[config.mk]
export PLATFORM = ihp-sg13g2
export DESIGN_NAME = alu_1bit
export DESIGN_NICKNAME = d
export VERILOG_FILES = /design/src/rtl/alu_1bit.sv
export SDC_FILE = /design/constraint.sdc
export NUM_CORES = 1
export LEC_CHECK = 0
export ABC_AREA = 1
export CAP_MARGIN = 20
export CORE_AREA = 20 20 83 86
export CTS_BUF_LIST = sg13g2_buf_16
export DETAILED_ROUTE_END_ITERATION = 7
export DIE_AREA = 0 0 103 106
export DONT_BUFFER_PORTS = 1
export PLACE_DENSITY = 0.3
export SLEW_MARGIN = 15
export SYNTH_ARGS = -nofsm -noshare
export SYNTH_HDL_FRONTEND = slang
export SYNTH_SLANG_ARGS = --single-unit
[constraint.sdc]
create_clock -name clk -period 1.1 [get_ports clk]
set_clock_uncertainty 0.15 [all_clocks]
set_input_delay 0.22 -clock clk [delete_from_list [all_inputs] [get_ports clk]]
set_output_delay 0.22 -clock clk [all_outputs]
set_load 0.1 [all_outputs]
[src/rtl/alu_1bit.sv]
// Registered 1-bit ALU (NOT/OR/AND/ADD) with a single-cycle valid handshake.
// Optional zero flag output enabled by defining ALU_1BIT_ZERO_FLAG_EN.
module alu_1bit #(
    parameter logic OUT_RST_VAL = 1'b0,
    localparam int unsigned F_W = 2
) (
    input  logic           clk,
    input  logic           rst,
    input  logic           a,
    input  logic           b,
    input  logic           cin,
    input  logic [F_W-1:0] f,
    input  logic           in_valid,
    output logic           out,
    output logic           cout,
`ifdef ALU_1BIT_ZERO_FLAG_EN
    output logic           out_valid,
    output logic           zero
`else
    output logic           out_valid
`endif
);

    typedef enum logic [F_W-1:0] {
        OP_NOT = 2'b00,
        OP_OR  = 2'b01,
        OP_AND = 2'b10,
        OP_ADD = 2'b11
    } op_e;

    logic res_out;
    logic res_cout;

    // Combinational result of the currently presented operands
    always_comb begin
        res_out  = 1'b0;
        res_cout = 1'b0;
        unique case (op_e'(f))
            OP_NOT: res_out = ~a;
            OP_OR:  res_out = a | b;
            OP_AND: res_out = a & b;
            OP_ADD: begin
                res_out  = a ^ b ^ cin;
                res_cout = (a & b) | (a & cin) | (b & cin);
            end
            default: begin
                res_out  = 1'b0;
                res_cout = 1'b0;
            end
        endcase
    end

    // Capture on valid, hold otherwise; valid pulses once per accepted op
    always_ff @(posedge clk or posedge rst) begin
        if (rst) begin
            out       <= OUT_RST_VAL;
            cout      <= 1'b0;
            out_valid <= 1'b0;
        end else begin
            out_valid <= in_valid;
            if (in_valid) begin
                out  <= res_out;
                cout <= res_cout;
            end
        end
    end

`ifdef ALU_1BIT_ZERO_FLAG_EN
    // Zero flag tracks the registered result, so it shares its timing and hold
    always_ff @(posedge clk or posedge rst) begin
        if (rst) begin
            zero <= ~OUT_RST_VAL;
        end else if (in_valid) begin
            zero <= ~(res_out | res_cout);
        end
    end
`endif

endmodule

## Word-level counts from Yosys, hierarchy flattened

Index checks and enable logic that the tools add are counted.

| word-level totals | value |
|---|---|
| register bits | 3 |
| bits of input ports | 8 |
| output and inout port bits | 3 |
| logic and storage cells | 18 |

| cells by class | value |
|---|---|
| equality and inequality tests | 3 |
| mux-type cells | 2 |
| bitwise logic cells | 9 |
| reduce and logical (&&, ||, !) cells | 1 |

Operators by type and width:

| cell | number |
|---|---|
| 2-bit equality test, second input constant | 2 |
| 1-bit one-hot mux with 4 select lines | 1 |
| 1-bit AND | 3 |
| 1-bit bitwise OR | 3 |
| 2-bit by 1-bit equality test with 1-bit output, second input constant | 1 |
| 2-bit logical NOT | 1 |
| 1-bit bitwise XOR | 2 |
| 1-bit two-way mux | 1 |
| 1-bit NOT | 1 |

## Depth between registers and ports, before layout

Gate-level depths: netlist (run 1).

| logic depth | value |
|---|---|
| word-level depth | 4 |
| mapped depth | 6 |
| gate-level depth less buffers | 6 |

## Least setup slack after synthesis (run 1)

No wires, ideal clock.

| timing path | value |
|---|---|
| path kind | reg2reg |
| start | register cout (netlist name) |
| end | register cout |
| setup time | 0.128 ns |
| arrival | 0.596 ns |
| required time | 0.822 ns |
| setup slack | 0.227 ns |
| stages on the path, launching flop included | 3 |
| buffers on the path | 0 |
| period minus slack after synthesis | 0.873 ns |
| path through | dfrbpq_1 > nand2_1 > o21ai_1 |

RTL lines:

| element | RTL line | text |
|---|---|---|
| to (signal assigned) | 63 | `cout <= res_cout;` |
| to (decl) | 15 | `output logic cout,` |

## Worst setup path after layout (run 1)

| timing path | value |
|---|---|
| start | register out |
| end | output out |

RTL lines:

| element | RTL line | text |
|---|---|---|
| from (decl) | 14 | `output logic out,` |
| from (signal assigned) | 62 | `out <= res_out;` |

No word-level cell between the ends.

==> flow_metrics.tcl, run 1 <==
set metrics [dict create \
    drc 0 \
    fillers 286 \
    drt-metal2-wl_um 377 \
    syn_inst 31 \
    global_route.overflow_total 0 \
    viasPerCell 5.18 \
    worstMarginPinSlew_ns 0.216 \
    cp_slowest_cell "buf_2" \
    antenna_found_initial 0 \
    netlist_area_um2 359 \
    drive_above_1_share_pct 25.6 \
    multi_input_area_um2 165 \
    worstSetupStartpointType "flip-flop" \
    die_area_mm2 0.0109 \
    num_vias 202 \
    setup_ws_ns 0.219 \
    cts_tree "done" \
    regArea_um2 147 \
    cts.path.max_buffers 2 \
    areaGrowthSynthToFinish_pct 51.5 \
    setup_tns_ns 0 \
    firstDrtPassIters 2 \
    diodes 0 \
    setup_viol 0 \
    min_period_over_period_pct 80.1 \
    power.density_mw_per_mm2 1260 \
    grt_usage_pct 1.36 \
    finalCriticalPeriod_ns 0.881 \
    path_max_fanout 2 \
    clk_latency_ns 0.11 \
    die_x_um 103 \
    place_ws_ns 0.286 \
    avgSynthCellArea_um2 11.6 \
    dp_hpwl_um 726 \
    nets 48 \
    grt_max_degree 5 \
    coreArea_mm2 0.00377 \
    place_congestion 0.487 \
    max_freq_mhz 1140 \
    path_clk_slew_ns 0.02 \
    synth_seq_cells 3 \
    start_util_pct 9.52 \
    hold_start "in_valid" \
    post-place-cells 34 \
    wl_metal3_um 517 \
    path_class "flip-flop to output port" \
    path_cells "buf_2" \
    final_hold_viol_count 0 \
    outcome "finished, final reports clean" \
    critPathLaunch "out" \
    maxSlewHeadroom_pct 91.4 \
    hold_path_class "input pin to flip-flop" \
    synth-seq-area-share_pct 40.9 \
    ys.warnings.count 1 \
    slowest_delay_ns 0.22 \
    grt_pass1_wl_um 1490 \
    crit_buf_inv 1 \
    rows 16 \
    drt-total-wl_um 895 \
    cp.required_ns 0.73 \
    routed-wl-metal4_um 0 \
    max-cap-violations 0 \
    total_leakage_power_nw 204 \
    htree_levels 1 \
    rsz0062_at_grt "no" \
    numPortBuffers 0 \
    fin_cells 39 \
    synth_fp_nets 39 \
    cp-end-kind "output port" \
    numCtsBuffers 3 \
    synthDistinctLibCells 9 \
    fanout_violations 0 \
    arrival_ns 0.51 \
    report.final.slew_viol_count 0 \
    first_global_vias 223 \
    clkSinkCount 3 \
    wl_per_cell_um 22.9 \
    num_io_pins 11 \
    cts_root_buffer "buf_16" \
    detail-route-antenna-nets 0 \
    r2r-start "out" \
    die_y_um 106 \
    cp_top_family "buffers and inverters" \
    drtIter0Drc 10 \
    peakVddDrop_mv 3.87 \
    tap_cells 0 \
]
## what timing repair did
item / CTS / global route
endpoints found under the setup margin: 0 / 0
setup buffers: 0 / 0
hold buffers: 1 / 0
hold endpoints to repair: 1 / 0
resized for setup: 0 / 0
## state kept, by name, summed over array words and instances (netlist names)
signal and cells:
out 1, cout 1, out_valid 1
## synthesized netlist by cell type
library cell / number / area (um2)
a21oi_1: 2 / 18.1
dfrbpq_1: 3 / 147
inv_1: 6 / 32.7
inv_2: 2 / 14.5
nand2_1: 10 / 72.6
nand2_2: 2 / 21.8
nand3_1: 4 / 36.3
nor2_1: 1 / 7.26
o21ai_1: 1 / 9.07
## layer usage
| metal | vias to the layer above | part of all wire, % | track usage, % |
|---|---|---|---|
| Metal5 | - | 0 | 0 |
| Metal4 | 0 | 0 | 0 |
| Metal3 | 0 | 58 | 2.47 |
| Metal2 | 90 | 42 | 3.03 |
| Metal1 | 112 | - | - |
## where the power goes
group,internal [mW],switching (mW)
Sequential,0.155,0.00218
Combinational,0.0143,0.0444
Clock,0.398,0.0731
## cell type report
type,count,share of cell area [%]
clock buffer,3,25.0
inverter,8,8.67
sequential,3,27.0
clock inverter,1,1.00
multi-input combinational,20,30.3
timing repair buffer,4,8.00
## placed cells by master, fill, tap and decap left out
cell type,count
nand2_1,10
inv_1,7
nand3_1,4
buf_16,3
dfrbpq_1,3
buf_2,3
nand2_2,2
inv_2,2
a21oi_1,2
o21ai_1,1
nor2_1,1
dlygate4sd3_1,1
## logic make-up after synthesis
kind of cell	Yosys count	share of synthesized area, %
AO/OA/AOI/OAI	3	7.58
buffers and inverters	8	13.1
flip-flops	3	40.9
AND/OR/NAND/NOR	17	38.4
## stage by stage
| step | total power [mW] | util [%] | hold WS (ns) | instance area (um2) |
|---|---|---|---|---|
| 6_report | 0.687 | 14.4 | 0.0835 | 544 |
| 5_1_grt | 0.706 | 14.4 | 0.0898 | 544 |
| 4_1_cts | 0.692 | 14.4 | 0.0822 | 544 |
| 3_5_place_dp | 0.215 | 10.2 | 0.103 | 386 |
| 3_3_place_gp | 0.215 | 10.2 | 0.103 | 386 |
| 2_1_floorplan | 0.204 | - | 0.102 | 359 |
## worst paths after layout
| check | slack (ns) | to | depth (start not counted) |
|---|---|---|---|
| min in group asynchronous | 0.15 | out_valid | 1 |
| max | 0.22 | out | 1 |
| min reg2reg | 0.14 | cout | 2 |
| max in group asynchronous | 0.63 | cout | 1 |
| max reg2reg | 0.55 | out | 2 |
| min | 0.08 | out | 2 |
(Power assumes the default switching activity.)
==> run 2: changes to the inputs <==
Clock period 1.1 ns to 0.9 ns, I/O delays scaled along.
==> run 2 against run 1 <==
Effect of this change:
- sequential power rose by 23%
- power rose by 23%
- global-route usage barely moved
- clock power rose by 22%
- combinational power rose by 28%
- via count did not move
- hold slack got worse by 0.043 ns
- sequential cell count did not move
- register-to-register slack got worse by 0.20 ns
- design area rose by 3.0%
- non-clock buffer count did not move
- worst setup slack got worse by 0.11 ns
==> flow_metrics.tcl, run 2 (same netlist as run 1, synthesis figures left out) <==
set metrics [dict create \
    path_class "flip-flop to output port" \
    global_route.overflow_total 0 \
    combPwrFrac_pct 8.9 \
    min_period_over_period_pct 88.2 \
    path_cells "buf_4" \
    multi_input_area_um2 165 \
    timing.hold.ws_ns 0.0405 \
    regArea_um2 147 \
    path_clk_slew_ns 0.02 \
    drt-total-wl_um 853 \
    maxSlewHeadroom_pct 95.5 \
    p_int_mw 0.698 \
    numCtsBuffers 3 \
    switching_share_pct 17.2 \
    die_area_mm2 0.0109 \
    setup_viol 0 \
    wl_per_cell_um 21.9 \
    drt-metal2-wl_um 345 \
    htree_levels 1 \
    setup_tns_ns 0 \
    cts-resized-gates 0 \
    final_common_cell "nand2_1" \
    power.switching_mw 0.145 \
    max_freq_mhz 1260 \
    cp.required_ns 0.57 \
    tap_cells 0 \
    drive_above_1_share_pct 25.6 \
    power.density_mw_per_mm2 1500 \
    firstDrtPassIters 2 \
    cts_tree "done" \
    final_hold_viol_count 0 \
    hold_path_class "input pin to flip-flop" \
    wl_metal3_um 508 \
    max-cap-violations 0 \
    slowest_delay_ns 0.18 \
    rsz0062_at_grt "no" \
    report.final.slew_viol_count 0 \
    path_max_fanout 2 \
    areaGrowthSynthToFinish_pct 56.1 \
    cts_root_buffer "buf_16" \
    drc 0 \
    num_io_pins 11 \
    grt_max_degree 5 \
    worstMarginPinSlew_ns 0.114 \
    reg.largest.list "cout (1), out (1), out_valid (1)" \
    outcome "finished, final reports clean" \
    diodes 0 \
    peakVddDrop_mv 0.571 \
    rows 16 \
    r2r-start "cout" \
    numPortBuffers 0 \
    hold_buffers 1 \
    postCtsSetupRepairBufs 0 \
    worstSetupStartpointType "flip-flop" \
    clkPwrFrac_pct 68.2 \
    grt_pass1_wl_um 1450 \
    total_leakage_power_nw 203 \
    final_cell_mix "10 x nand2_1, 7 x inv_1, 4 x nand3_1" \
    detail-route-antenna-nets 0 \
    first_global_vias 224 \
    utilization_pct 14.9 \
    fillers 286 \
    p_seq_share_pct 22.9 \
    worst-path-stages 1 \
    die_x_um 103 \
    crit_buf_inv 1 \
    crit_path_end "cout" \
    drtIter0Drc 11 \
    reg2reg_slack_ns 0.35 \
    nets 48 \
    rr_worst_depth 2 \
    finalCriticalPeriod_ns 0.794 \
    start_util_pct 9.52 \
    critPathLaunch "cout" \
    die_y_um 106 \
    cp-end-kind "output port" \
    cp_slowest_cell "dfrbpq_1" \
    arrival_ns 0.46 \
    antenna_found_initial 0 \
    cp_top_family "flip-flops" \
    clkSinkCount 3 \
    cts.path.max_buffers 2 \
    coreArea_mm2 0.00377 \
    clk_latency_ns 0.11 \
    total_power_mw 0.844 \
    place_congestion 0.489 \
    routed-wl-metal4_um 0 \
    viasPerCell 5.18 \
    grt_usage_pct 1.33 \
    fanout_violations 0 \
    reg2reg_to "cout" \
    num_vias 202 \
]
-- run 2: per-stage QoR --
stage,worst slack (ns),cell area [um2],instances
2_1_floorplan,0.0268,359,31
3_3_place_gp,0.121,403,34
3_5_place_dp,0.133,403,34
4_1_cts,0.0940,561,39
5_1_grt,0.0698,561,39
6_report,0.106,561,39
-- run 2: layout make-up --
| type | instances | area share, % |
|---|---|---|
| multi-input combinational | 20 | 29.4 |
| sequential | 3 | 26.2 |
| clock buffer | 3 | 24.3 |
| timing repair buffer | 4 | 10.7 |
| inverter | 8 | 8.41 |
| clock inverter | 1 | 0.971 |
-- run 2: worst min path at each step --
stage / cells past startpoint / to / slack (ns) / start
finish: 2 / out / 0.04 / in_valid
floorplan: 0 / out_valid / 0.06 / in_valid
detailed placement: 0 / out_valid / 0.06 / in_valid
global placement: 0 / out_valid / 0.06 / in_valid
CTS: 2 / out / 0.04 / in_valid
global route: 2 / out / 0.04 / in_valid
-- run 2: power by group through the flow --
stage / combinational, mW / sequential (mW) / clock, mW
floorplan: 0.0211 / 0.228 / 0
global placement: 0.0738 / 0.194 / 0
detailed placement: 0.0734 / 0.194 / 0
CTS: 0.0763 / 0.193 / 0.580
global route: 0.0819 / 0.194 / 0.592
finish: 0.0752 / 0.193 / 0.576
-- run 2: per-layer routing --
layer | GRT usage (%) | up-vias | part of all wire, %
Metal4 | 0 | 0 | 0
Metal5 | 0 | - | 0
Metal1 | - | 112 | -
Metal2 | 2.99 | 90 | 40
Metal3 | 2.40 | 0 | 60
==> run 3: changes to the inputs <==
Settings changed: ABC_AREA 1 to 0, PLACE_DENSITY 0.3 to unset, RECOVER_POWER set to 25.
==> run 3 against run 2 <==
Effect of this change:
- cell count fell by 28%
- core utilization decreased by 1.1 points
- highest routed layer unchanged
- maximum frequency shrank 0.70%
- largest power group unchanged
- largest cell class unchanged
- non-clock buffer count unchanged
- worst setup slack worse by 0.0056 ns
==> flow_metrics.tcl, run 3 <==
set metrics [dict create \
    firstDrtPassIters 2 \
    report.final.slew_viol_count 0 \
    path_cells "buf_4" \
    cp_top_family "flip-flops" \
    rsz0062_at_grt "no" \
    outcome "finished, final reports clean" \
    min_period_over_period_pct 88.8 \
    total_leakage_power_nw 208 \
    grt_pass1_wl_um 1260 \
    path_clk_slew_ns 0.02 \
    dp_hpwl_um 680 \
    hold_start "in_valid" \
    hold_path_depth 1 \
    finalCriticalPeriod_ns 0.799 \
    diodes 0 \
    path_max_fanout 2 \
    setup_tns_ns 0 \
    viasPerCell 6.04 \
    areaGrowthSynthToFinish_pct 63.4 \
    synth_seq_cells 3 \
    place_congestion 0.537 \
    rr_worst_depth 2 \
    hold_buffers 1 \
    hold_path_class "input pin to flip-flop" \
    cp.required_ns 0.57 \
    grt_max_degree 6 \
    rows 16 \
    postCtsSetupRepairBufs 0 \
    cts.path.max_buffers 2 \
    numCtsBuffers 3 \
    nets 37 \
    start_util_pct 8.41 \
    crit_buf_inv 1 \
    cts-resized-gates 0 \
    dominantRegCellSynth "dfrbpq_1" \
    drt-total-wl_um 803 \
    wl_per_cell_um 28.7 \
    numPortBuffers 0 \
    num_io_pins 11 \
    clk_latency_ns 0.11 \
    utilization_pct 13.8 \
    drive_above_1_share_pct 21.4 \
    die_y_um 106 \
    synthDistinctLibCells 13 \
    maxSlewHeadroom_pct 95.4 \
    power.density_mw_per_mm2 1620 \
    reg.largest.list "cout (1), out (1), out_valid (1)" \
    cts_tree "done" \
    netlist_area_um2 318 \
    grt_usage_pct 1.18 \
    die_x_um 103 \
    clkSinkCount 3 \
    arrival_ns 0.47 \
    r2r-start "out" \
    cts_root_buffer "buf_16" \
    peakVddDrop_mv 1.16 \
    ys.warnings.count 1 \
    reg2reg_to "out" \
    avgSynthCellArea_um2 15.9 \
    hold_end "out" \
    slowest_delay_ns 0.18 \
    final_cell_mix "3 x nor2_1, 3 x a21oi_1, 3 x buf_16, 3 x dfrbpq_1, 3 x buf_4" \
    final_hold_viol_count 0 \
    tap_cells 0 \
    synth_area_leaders "dfrbpq_1 46%, a21oi_1 8.6%, nor2_1 6.9%" \
    num_vias 169 \
    syn_inst 20 \
    die_area_mm2 0.0109 \
    worst-path-stages 1 \
    yosys.area.top_type_share_pct 46.3 \
    max-cap-violations 0 \
    synth-seq-area-share_pct 46.3 \
    cp-end-kind "output port" \
    detail-route-antenna-nets 0 \
    worstMarginPinSlew_ns 0.114 \
    max_freq_mhz 1250 \
    synthTopCellsByCount "3 x a21oi_1, 3 x dfrbpq_1, 3 x nor2_1, 2 x nor3_1" \
    worstSetupStartpointType "flip-flop" \
    synth_top_cell_by_area "dfrbpq_1" \
    reg2reg_slack_ns 0.31 \
    synth_fp_nets 28 \
    cp_slowest_cell "dfrbpq_1" \
    setup_viol 0 \
    antenna_found_initial 0 \
    drc 0 \
    fanout_violations 0 \
    coreArea_mm2 0.00377 \
    global_route.overflow_total 0 \
    first_global_vias 194 \
    drtIter0Drc 19 \
    htree_levels 1 \
    path_class "flip-flop to output port" \
]
-- run 3: cell count changes in the layout (fill, tap and decap cells not counted), moves of 2 or more --
cell and change:
inv_1 -5, nand2_1 -9, inv_2 -2, nor2_1 +2, nand3_1 -4, nand2_2 -2
nor3_1 +2
-- run 3: stage by stage --
step | worst slack, ns | cell area (um2) | hold WS [ns] | instances | total power [mW]
final | 0.101 | 519 | 0.00106 | 28 | 0.842
after global routing | 0.0795 | 519 | 0.00301 | 28 | 0.869
after CTS | 0.0897 | 519 | 0.00220 | 28 | 0.849
after detailed placement | 0.0179 | 361 | 0.0644 | 23 | 0.267
after global placement | 0.0342 | 361 | 0.0641 | 23 | 0.265
after floorplan | 0.00819 | 318 | 0.0622 | 20 | 0.249
-- run 3: how the worst max path moves through the flow --
| stage | from | endpoint | slack (ns) |
|---|---|---|---|
| floorplan | out | out | 0.008 |
| global placement | b | out | 0.03 |
| detailed placement | b | out | 0.02 |
| CTS | cout | cout | 0.09 |
| global route | cout | cout | 0.08 |
| finish | cout | cout | 0.10 |
-- run 3: where the power goes --
part	internal (mW)	total (mW)	switching, mW
combinational	0.0255	0.0743	0.0489
sequential	0.190	0.194	0.00347
clock	0.486	0.574	0.0880
total	0.702	0.842	0.140
-- run 3: per-layer routing --
layer	wire (um)	global-route usage (%)	share of wire, %	vias to the layer above
Metal1	-	-	-	89
Metal2	203	1.56	25	80
Metal3	599	2.93	75	0
Metal4	0	0	0	0
Metal5	0	0	0	-
-- run 3: cells by family (layout without fill, tap and decap cells) --
family	after synthesis	after routing	synth area share, %
compound gates	5	5	17.1
xor+xnor	1	1	4.57
buf+inv	1	9	1.71
flops	3	3	46.3
mux	1	1	5.71
simple gates	9	9	24.6
-- run 3: final cells by class --
| class | instances | area [um2] |
|---|---|---|
| clock buffer | 3 | 136 |
| fill | 276 | 3260 |
| clock inverter | 1 | 5.44 |
| multi-input combinational | 16 | 165 |
| sequential | 3 | 147 |
| timing repair buffer | 4 | 59.9 |
| inverter | 1 | 5.44 |
